<file path="config.mk">
export PLATFORM = ihp-sg13g2
export DESIGN_NAME = alu_exec_unit
export DESIGN_NICKNAME = d
export VERILOG_FILES = /design/src/rtl/alu_ctrl_pkg.sv /design/src/rtl/alu_shift_seq.sv /design/src/rtl/alu_exec_unit.sv
export SDC_FILE = /design/constraint.sdc
export NUM_CORES = 1
export LEC_CHECK = 0
export BUFFER_PORTS_ARGS = -buffer_cell sg13g2_buf_1
export CORE_MARGIN = 20
export CORE_UTILIZATION = 50
export CTS_BUF_LIST = sg13g2_buf_8
export CTS_CLUSTER_SIZE = 8
export DETAILED_ROUTE_END_ITERATION = 7
export PLACE_DENSITY_LB_ADDON = 0.2
export REMOVE_ABC_BUFFERS = 1
export SLEW_MARGIN = 15
export SYNTH_ARGS = -nofsm -noshare
export SYNTH_HDL_FRONTEND = slang
export SYNTH_SLANG_ARGS = --single-unit
export TNS_END_PERCENT = 5
</file>
<file path="constraint.sdc">
create_clock -name clk -period 2.7 [get_ports clk]
set_clock_uncertainty 0.05 [all_clocks]
set_input_delay 0.135 -clock clk [delete_from_list [all_inputs] [get_ports clk]]
set_output_delay 0.135 -clock clk [all_outputs]
set_load 0.05 [all_outputs]
</file>
<file path="src/rtl/alu_ctrl_pkg.sv">
// ALUControl encodings shared with the ALU decoder, plus the execute FSM state type.
// No logic; constants and a classification helper only.
// Not applicable (package).
package alu_ctrl_pkg;

  localparam logic [3:0] ALU_ADD   = 4'b0000;
  localparam logic [3:0] ALU_SUB   = 4'b0001;
  localparam logic [3:0] ALU_AND   = 4'b0010;
  localparam logic [3:0] ALU_OR    = 4'b0011;
  localparam logic [3:0] ALU_XOR   = 4'b0100;
  localparam logic [3:0] ALU_SLT   = 4'b0101;
  localparam logic [3:0] ALU_SLTU  = 4'b0110;
  localparam logic [3:0] ALU_SLL   = 4'b0111;
  localparam logic [3:0] ALU_AUIPC = 4'b1000;
  localparam logic [3:0] ALU_LUI   = 4'b1001;
  localparam logic [3:0] ALU_SRL   = 4'b1010;
  localparam logic [3:0] ALU_SRA   = 4'b1011;

  typedef enum logic {
    IDLE  = 1'b0,
    SHIFT = 1'b1
  } state_t;

  // Shifts are the only ops that may run iteratively.
  function automatic logic is_shift_op(input logic [3:0] op);
    return (op == ALU_SLL) || (op == ALU_SRL) || (op == ALU_SRA);
  endfunction

endpackage

</file>
<file path="src/rtl/alu_shift_seq.sv">
// Iterative shifter: moves the accumulator one bit per cycle until the count runs out.
// Latency: shamt cycles from start to done (done is asserted on the final step).
// No backpressure of its own; the parent holds off new work while it runs.
module alu_shift_seq
  import alu_ctrl_pkg::*;
#(
  parameter int WIDTH = 32,
  parameter int SHW   = 5
) (
  input  logic             clk,
  input  logic             reset_n,
  input  logic             start,
  input  logic [3:0]       op,
  input  logic [SHW-1:0]   shamt,
  input  logic [WIDTH-1:0] src,
  output logic             done,
  output logic [WIDTH-1:0] value
);

  logic [WIDTH-1:0] acc;
  logic [SHW-1:0]   cnt;
  logic [3:0]       op_q;
  logic [WIDTH-1:0] acc_next;

  // One-bit step of the latched op; SRA replicates the sign bit.
  always_comb begin
    acc_next = acc;
    case (op_q)
      ALU_SLL: acc_next = {acc[WIDTH-2:0], 1'b0};
      ALU_SRL: acc_next = {1'b0, acc[WIDTH-1:1]};
      ALU_SRA: acc_next = {acc[WIDTH-1], acc[WIDTH-1:1]};
      default: acc_next = acc;
    endcase
  end

  // Load on start, then step and count down while work remains.
  always_ff @(posedge clk or negedge reset_n) begin
    if (!reset_n) begin
      acc  <= '0;
      cnt  <= '0;
      op_q <= ALU_ADD;
    end else if (start) begin
      acc  <= src;
      cnt  <= shamt;
      op_q <= op;
    end else if (cnt != '0) begin
      acc <= acc_next;
      cnt <= cnt - {{(SHW-1){1'b0}}, 1'b1};
    end
  end

  // The last step's shifted value is the result the parent captures.
  assign done  = (cnt == {{(SHW-1){1'b0}}, 1'b1});
  assign value = acc_next;

endmodule

</file>
<file path="src/rtl/alu_exec_unit.sv">
// Execute-stage ALU with valid/ready on both sides and an iterative shifter for SLL/SRL/SRA.
// Latency: 1 cycle for single-cycle ops and zero-amount shifts; shamt cycles for other shifts.
// Single output slot held stable under out_ready=0; in_ready drops while shifting or when the slot is blocked.
module alu_exec_unit
  import alu_ctrl_pkg::*;
#(
  parameter int WIDTH = 32,
  parameter int SHW   = $clog2(WIDTH)
) (
  input  logic             clk,
  input  logic             reset_n,
  input  logic             in_valid,
  output logic             in_ready,
  input  logic [3:0]       alu_control,
  input  logic [WIDTH-1:0] src_a,
  input  logic [WIDTH-1:0] src_b,
  output logic             out_valid,
  input  logic             out_ready,
  output logic [WIDTH-1:0] result,
  output logic             zero,
  output logic             illegal
);

  state_t           state;
  logic             accept;
  logic [SHW-1:0]   shamt;
  logic             shift_start;
  logic [WIDTH-1:0] alu_res;
  logic             alu_ill;
  logic             sh_done;
  logic [WIDTH-1:0] sh_value;

  assign shamt       = src_b[SHW-1:0];
  assign in_ready    = (state == IDLE) && (!out_valid || out_ready);
  assign accept      = in_valid && in_ready;
  assign shift_start = accept && is_shift_op(alu_control) && (shamt != '0);

  // Single-cycle op mux; a zero-amount shift passes src_a straight through.
  always_comb begin
    alu_res = '0;
    alu_ill = 1'b0;
    case (alu_control)
      ALU_ADD:   alu_res = src_a + src_b;
      ALU_SUB:   alu_res = src_a - src_b;
      ALU_AND:   alu_res = src_a & src_b;
      ALU_OR:    alu_res = src_a | src_b;
      ALU_XOR:   alu_res = src_a ^ src_b;
      ALU_SLT:   alu_res = {{(WIDTH-1){1'b0}}, ($signed(src_a) < $signed(src_b))};
      ALU_SLTU:  alu_res = {{(WIDTH-1){1'b0}}, (src_a < src_b)};
      ALU_SLL,
      ALU_SRL,
      ALU_SRA:   alu_res = src_a;
      ALU_AUIPC: alu_res = src_a + src_b;
      ALU_LUI:   alu_res = src_b;
      default: begin
        alu_res = '0;
        alu_ill = 1'b1;
      end
    endcase
  end

  alu_shift_seq #(
    .WIDTH (WIDTH),
    .SHW   (SHW)
  ) u_shift (
    .clk     (clk),
    .reset_n (reset_n),
    .start   (shift_start),
    .op      (alu_control),
    .shamt   (shamt),
    .src     (src_a),
    .done    (sh_done),
    .value   (sh_value)
  );

  // FSM and output slot: load on accept or shift completion, drop valid once drained.
  always_ff @(posedge clk or negedge reset_n) begin
    if (!reset_n) begin
      state     <= IDLE;
      out_valid <= 1'b0;
      result    <= '0;
      zero      <= 1'b0;
      illegal   <= 1'b0;
    end else begin
      case (state)
        IDLE: begin
          if (shift_start) begin
            out_valid <= 1'b0;
            state     <= SHIFT;
          end else if (accept) begin
            result    <= alu_res;
            zero      <= (alu_res == '0);
            illegal   <= alu_ill;
            out_valid <= 1'b1;
          end else if (out_ready) begin
            out_valid <= 1'b0;
          end
        end
        SHIFT: begin
          if (sh_done) begin
            result    <= sh_value;
            zero      <= (sh_value == '0);
            illegal   <= 1'b0;
            out_valid <= 1'b1;
            state     <= IDLE;
          end
        end
        default: state <= IDLE;
      endcase
    end
  end

endmodule
</file>
[After elaboration in Yosys (flattened, before gate mapping)]
Cells that the tools add are included.
Storage, ports and cells
  flip-flop bits (word level): 77
  output and inout port bits: 36
  word-level logic and storage cells: 82
Operators by class
  $add $sub $neg: 3
  order comparisons: 2
  eq/ne operators: 19
  mux-type cells: 27
  bitwise gates (word level): 4
  reduce and logical (&&, ||, !) cells: 19
Operators with widths (count)
  one-hot mux 32 bit (9 select lines): 1
  two-way mux 32 bit: 5
  one-hot mux 32 bit (3 select lines): 1
  logical NOT 32 bit: 2
  < comparator 32 bit: 2
  one-hot mux 32 bit (2 select lines): 1
  adder 32 bit: 1
  bitwise AND 32 bit: 1
  bitwise OR 32 bit: 1
  subtractor 32 bit: 1
  bitwise XOR 32 bit: 1
  equality test 4 bit, second input constant: 6
  equality test 4 x 3 -> 1 bit, second input constant: 5
  two-way mux 1 bit: 13
  OR reduction 12 bit: 1
  two-way mux 5 bit: 2
  nonzero test 5 bit: 2
  equality test 4 x 2 -> 1 bit, second input constant: 2
  one-hot mux 1 bit (2 select lines): 4
  equality test 5 x 1 -> 1 bit, second input constant: 1
  subtractor 5 x 1 -> 5 bit, second input constant: 1
  equality test 4 x 1 -> 1 bit, second input constant: 1
  logical AND 1 bit: 4
  logical NOT 4 bit: 1
  other kinds (11): 14

[Logic depth before layout (Yosys ltp)]
Gate-level depths: netlist of the first run.
  depth in word-level cells: 8
  mapped depth: 22

[Cells and area by module]
A second synthesis of the first run with hierarchy kept.
Unflattened totals
  cell total of the unflattened synthesis: 1685
  area, all modules: 18926.2 um^2
Modules (own cells, without submodules)
  alu_exec_unit: times used 1, cells each 1287, area an instance 13545.9 um^2, seq. area each 1763.6 um^2
  alu_shift_seq: times used 1, cells each 398, area an instance 5380.3 um^2, seq. area each 2008.5 um^2

[Worst setup path after synthesis of the first run]
No wires, ideal clock.
  path type: input to register
  start point: input src_b[4]
  end point: register zero
  library setup time: 129 ps
  arrival time: 2543 ps
  data required time: 2521 ps
  slack: -22 ps
  stages on the path: 22
  path buffers: 6
  cell sequence: buf_8 xor2_1 nor4_2 and2_1 a22oi_1 a21o_1 a221oi_1 buf_2 a221oi_1 buf_4 a221oi_1 or4_1 buf_2 a22oi_1 buf_2 a21o_1 nand4_1 buf_2 and4_1 nor4_1 nand4_1 o21ai_1
On the way
  cells in the longest elaborated chain, start to end: 6
  elaborated cells on any way between the ends: 16
  classes of those cells: add/sub (2); order compare (2); eq/ne (1); mux (4); bitwise (3); reduce/logical (4)
RTL lines
  start, declared: line alu_exec_unit.sv:16  | input logic [WIDTH-1:0] src_b,
  subtractor 32 bit, or another cell as far along: line alu_exec_unit.sv:44  | ALU_SUB: alu_res = src_a - src_b;
  one-hot mux 32 bit (9 select lines): line alu_exec_unit.sv:42  | case (alu_control)
  logical NOT 32 bit: line alu_exec_unit.sv:92  | zero <= (alu_res == '0);
  two-way mux 1 bit: line alu_exec_unit.sv:90  | end else if (accept) begin
  two-way mux 1 bit: line alu_exec_unit.sv:87  | if (shift_start) begin
  one-hot mux 1 bit (2 select lines): line alu_exec_unit.sv:85  | case (state)
  end signal, assigned: line alu_exec_unit.sv:92
  end signal, assigned: line alu_exec_unit.sv:102  | zero <= (sh_value == '0);
  end, declared: line alu_exec_unit.sv:20  | output logic zero,
Parallel ways exist; a longest one is shown, timed or not. The select of a mux whose other input is x is not followed.
A chain may end at the register's enable or synchronous reset.

[Worst setup path in the final report of the first run]
  start point: input src_a[0]
  end point: register zero
On the way
  cells in the longest elaborated chain, start to end: 6
  elaborated cells on any way between the ends: 12
  classes of those cells: add/sub (2); order compare (2); mux (4); bitwise (3); reduce/logical (1)
RTL lines
  start, declared: line alu_exec_unit.sv:15  | input logic [WIDTH-1:0] src_a,
  subtractor 32 bit, or another cell as far along: line alu_exec_unit.sv:44
  one-hot mux 32 bit (9 select lines) (*): line alu_exec_unit.sv:42
  logical NOT 32 bit (*): line alu_exec_unit.sv:92
  two-way mux 1 bit (*): line alu_exec_unit.sv:90
  two-way mux 1 bit (*): line alu_exec_unit.sv:87
  one-hot mux 1 bit (2 select lines) (*): line alu_exec_unit.sv:85
Mark *: on every way between the ends. The rest lies on a longest branch, timed or not. The select of a mux whose other input is x is not followed.

==> results of run 1 <==
[registers in the layout, summed over array words and instances (netlist names)]
register	count
u_shift.op_q	4
out_valid	1
u_shift.acc	32
result	32
illegal	1
zero	1
u_shift.cnt	5
state	1
[layout make-up]
type,count,share of cell area [%]
Clock buffer,17,1.85
Multi-Input combinational cell,1259,57.4
Sequential cell,77,17.4
Inverter,62,1.58
Clock inverter,3,0.0754
Timing Repair Buffer,586,21.7
[cell families after synthesis]
| group | count (synthesis) | share of synthesized area (%) |
|---|---|---|
| DFF | 77 | 21.0 |
| xor gates and xnor gates | 61 | 4.92 |
| muxes | 35 | 3.53 |
| buffers and inverters | 222 | 10.7 |
| AOI/OAI and AO/OA | 519 | 29.6 |
| and+or+nand+nor | 644 | 30.3 |
[power groups by stage]
stage                     combinational [mW]  clock (mW)  sequential, mW
after floorplan                         1.88           0            2.89
after global placement                  3.27           0            2.57
after detailed placement                3.31           0            2.58
after CTS                               3.39       0.808            2.57
after global routing                    3.80       0.856            2.61
final                                   3.46       0.799            2.57
[what timing repair did]
item | in CTS | in global routing
pin swaps | 59 | 40
setup buffers | 48 | 10
resized for setup | 51 | 19
endpoints found under the setup margin | 5 | 9
[synthesized netlist by cell type (all sizes together)]
| cell type | number |
|---|---|
| a21o | 30 |
| a21oi | 107 |
| a221oi | 59 |
| a22oi | 101 |
| and2 | 42 |
| and3 | 9 |
| and4 | 7 |
| buf | 160 |
| dfrbpq | 77 |
| inv | 62 |
| mux2 | 35 |
| nand2 | 200 |
| nand2b | 25 |
| nand3 | 47 |
| nand3b | 4 |
| nand4 | 17 |
| nor2 | 172 |
| nor2b | 20 |
| nor3 | 53 |
| nor4 | 23 |
| o21ai | 222 |
| or2 | 11 |
| or3 | 9 |
| or4 | 5 |
| xnor2 | 27 |
| xor2 | 34 |
[layer usage]
layer	up-vias	track usage (%)	wire, um
Metal2	6034	31.2	24300
Metal4	12	0.719	4320
Metal5	-	0	32
Metal3	686	20.7	23400
Metal1	6465	-	-
[worst reg2reg max path, stage by stage, from the launching register on]
cell and delay [ps]:
sg13g2_dfrbpq_1 210, sg13g2_nor4_1 220, sg13g2_nand3_1 170, sg13g2_a21o_1 160, sg13g2_nor2_1 70, sg13g2_nand4_1 150, sg13g2_buf_2 130, sg13g2_nor4_1 130
sg13g2_nand4_1 130, sg13g2_or3_1 210, sg13g2_nor4_2 140, sg13g2_nand4_1 180, sg13g2_nor4_2 180, sg13g2_nand4_1 150, sg13g2_o21ai_1 110
[per-stage QoR]
step / util, % / hold slack (ps) / setup slack [ps]
floorplan: - / 181 / -1250
global placement: 58.4 / 220 / -332
finish: 61.8 / 95.3 / -130
CTS: 61.4 / 65.6 / -37.7
detailed placement: 58.4 / 224 / -439
global route: 61.8 / 92.1 / -280
[final timing paths]
kind | end | cells past startpoint | slack, ps
max in group asynchronous | result[24] | 4 | 1720
min | u_shift.acc[31] | 3 | 100
max reg2reg | zero | 14 | 160
min reg2reg | result[5] | 2 | 230
max | zero | 21 | -130
min in group asynchronous | u_shift.acc[0] | 2 | 390
==> impl_metrics.prom, run 1 <==
# TYPE chip_impl_metric gauge
chip_impl_info{name="status",value="complete, but fails checks"} 1
chip_impl_info{name="failing_checks",value="fanout limit, setup timing"} 1
chip_impl_metric{name="tritoncts.num_buffers",unit=""} 17
chip_impl_metric{name="number_of_sinks_on_the_clock_net",unit=""} 77
chip_impl_metric{name="p_comb_share",unit="%"} 50.6
chip_impl_metric{name="powerDensity",unit="mW/mm^2"} 315
chip_impl_metric{name="drt_first_pass_iters",unit=""} 5
chip_impl_metric{name="number_of_nets_in_the_finished_design",unit=""} 2075
chip_impl_metric{name="yosys_register_bits",unit=""} 77
chip_impl_metric{name="core-area",unit="sq mm"} 0.0350
chip_impl_metric{name="post_synth.cell_area_avg",unit="sq um"} 11.6
chip_impl_metric{name="power.share.sequential",unit="%"} 37.6
chip_impl_info{name="most_common_library_cell_in_the_layout_ignoring_fill_and_taps",value="sg13g2_buf_1"} 1
chip_impl_metric{name="power_switching_share",unit="%"} 40.7
chip_impl_metric{name="timing.final.setup_violations",unit=""} 7
chip_impl_metric{name="hold_viol",unit=""} 0
chip_impl_metric{name="clkLatencyLatePin",unit="ps"} 240
chip_impl_metric{name="initial_antenna_violation_count",unit=""} 0
chip_impl_metric{name="placed_area",unit="sq mm"} 0.0204
chip_impl_metric{name="initial_utilization",unit="%"} 51.4
chip_impl_metric{name="clk_transition_reported_paths",unit="ps"} 30
chip_impl_metric{name="gr-usage-all-layers",unit="%"} 12.9
chip_impl_metric{name="setup_tns",unit="ps"} -475
chip_impl_info{name="yosys.area.top_type",value="sg13g2_dfrbpq_1"} 1
chip_impl_metric{name="antenna_cells_inserted",unit=""} 0
chip_impl_metric{name="dr.first_iter.drc_count",unit=""} 954
chip_impl_metric{name="netlist_area",unit="sq mm"} 0.0180
chip_impl_metric{name="post_detailed_route_count_of_antenna_violating_nets",unit=""} 0
chip_impl_metric{name="total_area_of_multi_input_combinational_cells",unit="sq mm"} 0.0124
chip_impl_metric{name="gp_routability_congestion",unit=""} 0.514
chip_impl_metric{name="pins_over_slew_limit",unit=""} 0
chip_impl_metric{name="die_w",unit="um"} 230
chip_impl_info{name="most_frequent_cells_in_the_layout",value="529 x sg13g2_buf_1, 222 x sg13g2_o21ai_1, 196 x sg13g2_nand2_1"} 1
chip_impl_metric{name="die_height",unit="um"} 230
chip_impl_metric{name="final_layout_size_suffix_gt1_share",unit="%"} 5.44
chip_impl_info{name="worst_path_max_delay_cell",value="sg13g2_or4_1"} 1
chip_impl_metric{name="cts_htree_levels",unit=""} 4
chip_impl_metric{name="power_frac_clock",unit="%"} 11.7
chip_impl_metric{name="port_buffers",unit=""} 107
chip_impl_metric{name="syn2layout_area_growth",unit="%"} 20.3
chip_impl_metric{name="core_rows",unit=""} 49
chip_impl_info{name="critPathMostFrequentCell",value="sg13g2_o21ai_1"} 1
chip_impl_metric{name="max_cap_viol_count",unit=""} 0
chip_impl_metric{name="worst-path-max-fanout",unit=""} 5
chip_impl_metric{name="cell_internal_pwr",unit="mW"} 4.05
chip_impl_metric{name="synth.yosys.warnings",unit=""} 1
chip_impl_info{name="path_class",value="primary input to flip-flop"} 1
chip_impl_metric{name="synth_top_area_share",unit="%"} 21.0
chip_impl_info{name="min_from",value="src_a[31]"} 1
chip_impl_metric{name="via_density_per_instance",unit=""} 6.59
chip_impl_metric{name="dieArea",unit="sq mm"} 0.0528
chip_impl_metric{name="fin_crit_sh",unit="%"} 105
chip_impl_metric{name="post-route-worst-setup-slack",unit="ps"} -130
chip_impl_metric{name="grt_first_pass_wirelength",unit="mm"} 80.3
chip_impl_metric{name="slew-limit-headroom",unit="%"} 86.1
chip_impl_metric{name="cts.hold.buffers_added",unit=""} 0
chip_impl_metric{name="sequential_cell_area",unit="sq mm"} 0.00377
chip_impl_info{name="crit_path_cell_trace",value="buf_16 > nand2b_2 > o21ai_1 > buf_1 > o21ai_1 > a22oi_1 > buf_8 > a21o_1 > a221oi_1 > a221oi_1 > buf_2 > a221oi_1 > or4_1 > a22oi_1 > buf_2 > o21ai_1 > nand4_1 > nand4_1 > nor4_2 > nand4_1 > o21ai_1"} 1
chip_impl_metric{name="io_pins",unit=""} 108
chip_impl_metric{name="wire_per_inst",unit="um"} 25.9
chip_impl_metric{name="number_of_max_fanout_violations_in_the_final_report",unit=""} 1
chip_impl_metric{name="cts.path.max_buffers",unit=""} 2
chip_impl_metric{name="fmax",unit="GHz"} 0.353
chip_impl_metric{name="synth_cell_type_count",unit=""} 36
chip_impl_metric{name="static-leakage-power",unit="nW"} 923
chip_impl_info{name="cp-start-kind",value="primary input"} 1
chip_impl_metric{name="synthCells",unit=""} 1558
chip_impl_metric{name="timing.final.crit_period",unit="ps"} 2830
chip_impl_metric{name="critical_path.max_stage_delay",unit="ps"} 230
chip_impl_metric{name="worst-endpoint-required",unit="ps"} 2740
chip_impl_info{name="rsz0062_at_grt",value="yes"} 1
chip_impl_metric{name="synth-seq-area-share",unit="%"} 21.0
chip_impl_metric{name="nWellTaps",unit=""} 0
chip_impl_metric{name="switchingPower",unit="mW"} 2.78
chip_impl_info{name="tritoncts",value="done"} 1
chip_impl_metric{name="vias_in_the_first_global_route",unit=""} 12300
chip_impl_metric{name="totalWireLength",unit="mm"} 52.0
chip_impl_info{name="type_of_the_worst_min_delay_path",value="primary input to flip-flop"} 1
chip_impl_metric{name="num-fill-cells",unit=""} 2066
chip_impl_metric{name="critical_path_arrival",unit="ps"} 2870
chip_impl_metric{name="worstMarginPinSlew",unit="ps"} 349
chip_impl_metric{name="fin_cells",unit=""} 2004
chip_impl_metric{name="drt_drc_violations_left",unit=""} 0
chip_impl_metric{name="hpwlAfterDp",unit="mm"} 41.4
chip_impl_info{name="endpoint_kind",value="flip-flop"} 1
chip_impl_info{name="crit_startpoint",value="src_a[0]"} 1
chip_impl_metric{name="postLayoutCellArea",unit="sq mm"} 0.0216
chip_impl_metric{name="report.power.total",unit="mW"} 6.83
chip_impl_info{name="ranking_of_synthesized_cells_by_area",value="sg13g2_dfrbpq_1 21%, sg13g2_o21ai_1 11%, sg13g2_nand2_1 8.1%, sg13g2_nor2_1 6.9%, sg13g2_a22oi_1 6.1%"} 1
chip_impl_metric{name="dpl.cell_count",unit=""} 1932
chip_impl_metric{name="largest_net_degree_at_the_start_of_global_routing",unit=""} 17
chip_impl_info{name="critical-path-top-delay-family",value="compound AO/OA/AOI/OAI gates"} 1
chip_impl_info{name="root_buffer",value="sg13g2_buf_8"} 1
chip_impl_metric{name="grt_overflow_total",unit=""} 0
chip_impl_metric{name="vias",unit=""} 13200
chip_impl_metric{name="buffering_stage_count_on_the_worst_path_with_inverters_included",unit=""} 5
chip_impl_metric{name="max-vdd-ir-drop",unit="mV"} 15.9
chip_impl_info{name="regToRegStartpoint",value="u_shift.cnt[2]"} 1
Power figures use the tool's default switching activity.
==> inputs of run 2 (changes only) <==
--- a/config.mk
+++ b/config.mk
@@ -13,2 +13,3 @@
 export DETAILED_ROUTE_END_ITERATION = 7
+export MAX_ROUTING_LAYER = Metal4
 export PLACE_DENSITY_LB_ADDON = 0.2
==> constraint.sdc (replaced) <==
create_clock -name clk -period 2.7 [get_ports clk]
set_clock_uncertainty 0.05 [all_clocks]
set_input_delay 0.27 -clock clk [delete_from_list [all_inputs] [get_ports clk]]
set_output_delay 0.27 -clock clk [all_outputs]
set_load 0.05 [all_outputs]
==> impl_metrics.prom, run 2 (synthesis gave the netlist of run 1 again) <==
# TYPE chip_impl_metric gauge
chip_impl_metric{name="timing.final.setup_violations",unit=""} 12
chip_impl_metric{name="placed_area",unit="sq mm"} 0.0205
chip_impl_metric{name="wire_per_inst",unit="um"} 26.0
chip_impl_metric{name="die_w",unit="um"} 230
chip_impl_metric{name="hold_viol",unit=""} 0
chip_impl_metric{name="initial_antenna_violation_count",unit=""} 0
chip_impl_metric{name="die_height",unit="um"} 230
chip_impl_info{name="regToRegStartpoint",value="u_shift.cnt[2]"} 1
chip_impl_metric{name="drt_drc_violations_left",unit=""} 0
chip_impl_metric{name="nWellTaps",unit=""} 0
chip_impl_info{name="root_buffer",value="sg13g2_buf_8"} 1
chip_impl_info{name="most_frequent_cells_in_the_layout",value="564 x sg13g2_buf_1, 222 x sg13g2_o21ai_1, 197 x sg13g2_nand2_1"} 1
chip_impl_metric{name="worst-endpoint-required",unit="ps"} 2750
chip_impl_info{name="most_common_library_cell_in_the_layout_ignoring_fill_and_taps",value="sg13g2_buf_1"} 1
chip_impl_metric{name="postLayoutCellArea",unit="sq mm"} 0.0217
chip_impl_metric{name="drt_first_pass_iters",unit=""} 5
chip_impl_metric{name="dieArea",unit="sq mm"} 0.0528
chip_impl_metric{name="r2r.worst_path.cells",unit=""} 14
chip_impl_metric{name="setup_tns",unit="ps"} -2350
chip_impl_metric{name="regToRegSetupSlack",unit="ps"} 80
chip_impl_metric{name="final_layout_size_suffix_gt1_share",unit="%"} 5.25
chip_impl_metric{name="dr_wl_metal4",unit="mm"} 4.11
chip_impl_metric{name="core_rows",unit=""} 49
chip_impl_metric{name="clk_transition_reported_paths",unit="ps"} 30
chip_impl_metric{name="tritoncts.num_buffers",unit=""} 17
chip_impl_info{name="min_from",value="result[2]"} 1
chip_impl_metric{name="vias_in_the_first_global_route",unit=""} 12700
chip_impl_metric{name="worst-path-max-fanout",unit=""} 4
chip_impl_info{name="failing_checks",value="fanout limit, setup timing"} 1
chip_impl_metric{name="via_density_per_instance",unit=""} 6.59
chip_impl_metric{name="totalWireLength",unit="mm"} 53.0
chip_impl_metric{name="initial_utilization",unit="%"} 51.4
chip_impl_metric{name="worstMarginPinSlew",unit="ps"} 389
chip_impl_metric{name="switchingPower",unit="mW"} 2.82
chip_impl_metric{name="gp_routability_congestion",unit=""} 0.630
chip_impl_metric{name="powerDensity",unit="mW/mm^2"} 317
chip_impl_metric{name="timing.final.crit_period",unit="ps"} 3070
chip_impl_metric{name="fmax",unit="GHz"} 0.325
chip_impl_metric{name="hpwlAfterDp",unit="mm"} 42.4
chip_impl_metric{name="post_detailed_route_count_of_antenna_violating_nets",unit=""} 0
chip_impl_metric{name="power_frac_clock",unit="%"} 11.6
chip_impl_info{name="rr_endpoint",value="zero"} 1
chip_impl_metric{name="max_cap_viol_count",unit=""} 0
chip_impl_metric{name="slew-limit-headroom",unit="%"} 84.5
chip_impl_metric{name="number_of_max_fanout_violations_in_the_final_report",unit=""} 1
chip_impl_metric{name="sequential_cell_area",unit="sq mm"} 0.00377
chip_impl_metric{name="static-leakage-power",unit="nW"} 908
chip_impl_metric{name="cts_htree_levels",unit=""} 4
chip_impl_metric{name="metal3_length",unit="mm"} 23.9
chip_impl_metric{name="core-area",unit="sq mm"} 0.0350
chip_impl_metric{name="post-route-worst-setup-slack",unit="ps"} -373
chip_impl_metric{name="whs_path_depth",unit=""} 2
chip_impl_metric{name="syn2layout_area_growth",unit="%"} 20.5
chip_impl_info{name="min_delay_worst_endpoint",value="result[2]"} 1
chip_impl_metric{name="grtUsagemetal4",unit="%"} 0.201
chip_impl_metric{name="cell_internal_pwr",unit="mW"} 4.06
chip_impl_metric{name="cts.path.max_buffers",unit=""} 2
chip_impl_metric{name="finalCoreUtilization",unit="%"} 61.9
chip_impl_metric{name="num-fill-cells",unit=""} 2091
chip_impl_info{name="reg_top3",value="result: 32 flops, u_shift.acc: 32 flops, u_shift.cnt: 5 flops"} 1
chip_impl_metric{name="largest_net_degree_at_the_start_of_global_routing",unit=""} 17
chip_impl_info{name="gr-max-usage-layer",value="Metal2"} 1
chip_impl_metric{name="port_buffers",unit=""} 107
chip_impl_info{name="cp-start-kind",value="primary input"} 1
chip_impl_metric{name="io_pins",unit=""} 108
chip_impl_metric{name="grt_overflow_total",unit=""} 0
chip_impl_info{name="status",value="complete, but fails checks"} 1
chip_impl_metric{name="hold_ws",unit="ps"} 231
chip_impl_info{name="type_of_the_worst_min_delay_path",value="flip-flop to flip-flop"} 1
chip_impl_info{name="path_class",value="primary input to flip-flop"} 1
chip_impl_metric{name="number_of_sinks_on_the_clock_net",unit=""} 77
chip_impl_metric{name="number_of_nets_in_the_finished_design",unit=""} 2109
chip_impl_metric{name="gr-usage-all-layers",unit="%"} 18.1
chip_impl_metric{name="power_switching_share",unit="%"} 41.0
chip_impl_metric{name="power.share.sequential",unit="%"} 37.4
chip_impl_metric{name="pins_over_slew_limit",unit=""} 0
chip_impl_metric{name="gr-usage-metal2",unit="%"} 32.1
chip_impl_metric{name="wire_length_on_metal2",unit="mm"} 25.0
chip_impl_metric{name="grtUsagemetal3",unit="%"} 21.2
chip_impl_metric{name="grt_first_pass_wirelength",unit="mm"} 82.6
chip_impl_metric{name="max-vdd-ir-drop",unit="mV"} 15.5
chip_impl_info{name="rsz0062_at_grt",value="yes"} 1
chip_impl_metric{name="p_comb_share",unit="%"} 51.0
chip_impl_metric{name="detailedPlace.worstSlack",unit="ps"} -601
chip_impl_metric{name="dr.first_iter.drc_count",unit=""} 1036
chip_impl_metric{name="vias",unit=""} 13400
chip_impl_metric{name="critical_path_arrival",unit="ps"} 3130
chip_impl_metric{name="clkLatencyLatePin",unit="ps"} 230
chip_impl_info{name="endpoint_kind",value="flip-flop"} 1
chip_impl_metric{name="total_area_of_multi_input_combinational_cells",unit="sq mm"} 0.0124
chip_impl_info{name="tritoncts",value="done"} 1
chip_impl_metric{name="fin_crit_sh",unit="%"} 114
chip_impl_metric{name="antenna_cells_inserted",unit=""} 0
==> run 2: changes by cell type in the layout (fill, tap and decap cells not counted), sizes merged <==
cell  change
buf      +34
==> run 2: worst max-delay path by stage <==
stage | slack [ps] | end | from | depth (start not counted)
after floorplan | -1250 | zero | state | 15
after global placement | -540 | zero | src_b[0] | 19
after detailed placement | -600 | zero | src_b[0] | 18
after CTS | -200 | zero | src_b[7] | 21
after global routing | -470 | zero | src_a[0] | 19
final | -370 | zero | src_a[0] | 19
==> run 2: cell type report <==
type	count	area share, %
flip-flops and latches	77	17.4
clock buffers	17	1.85
inverters	62	1.57
clock inverters	3	0.0753
repair buffers	620	21.8
multi-input cells	1259	57.3
==> run 2: routing by layer <==
metal	share of wire, %	vias to the layer above
Metal1	-	6544
Metal2	47	6174
Metal3	45	717
Metal4	7.8	0
Metal5	0	-
==> run 2: timing repair <==
action | 4_1_cts | 5_1_grt
hold buffers | 0 | 0
pin swaps | 39 | 37
endpoints found under the setup margin | 9 | 15
gates resized for setup | 16 | 37
setup buffers | 66 | 16
==> run 2: power by group through the flow <==
| stage | clock network, mW | registers [mW] | logic [mW] |
|---|---|---|---|
| after global placement | 0 | 2.57 | 3.28 |
| after detailed placement | 0 | 2.58 | 3.33 |
| after CTS | 0.796 | 2.57 | 3.41 |
| after global routing | 0.843 | 2.62 | 3.84 |
| after floorplan | 0 | 2.89 | 1.88 |
| final | 0.797 | 2.57 | 3.51 |
==> run 2: stage by stage <==
| step | cells | power, mW |
|---|---|---|
| finish | 2038 | 6.87 |
| global route | 2038 | 7.30 |
| CTS | 2026 | 6.78 |
| detailed placement | 1941 | 5.91 |
| global placement | 1941 | 5.85 |
| floorplan | 1398 | 4.77 |
==> run 2: worst max-delay path: stages <==
cell	delay, ps
sg13g2_buf_16	60
sg13g2_nand2b_2	110
sg13g2_buf_1	90
sg13g2_a221oi_1	200
sg13g2_buf_1	120
sg13g2_or3_1	80
sg13g2_a22oi_1	110
sg13g2_xnor2_1	130
sg13g2_a221oi_1	270
sg13g2_nand4_1	250
sg13g2_buf_2	140
sg13g2_nor4_2	170
sg13g2_nand4_1	140
sg13g2_or3_1	200
sg13g2_nor4_2	160
sg13g2_nand4_1	200
sg13g2_nor4_2	210
sg13g2_nand4_1	120
sg13g2_o21ai_1	100
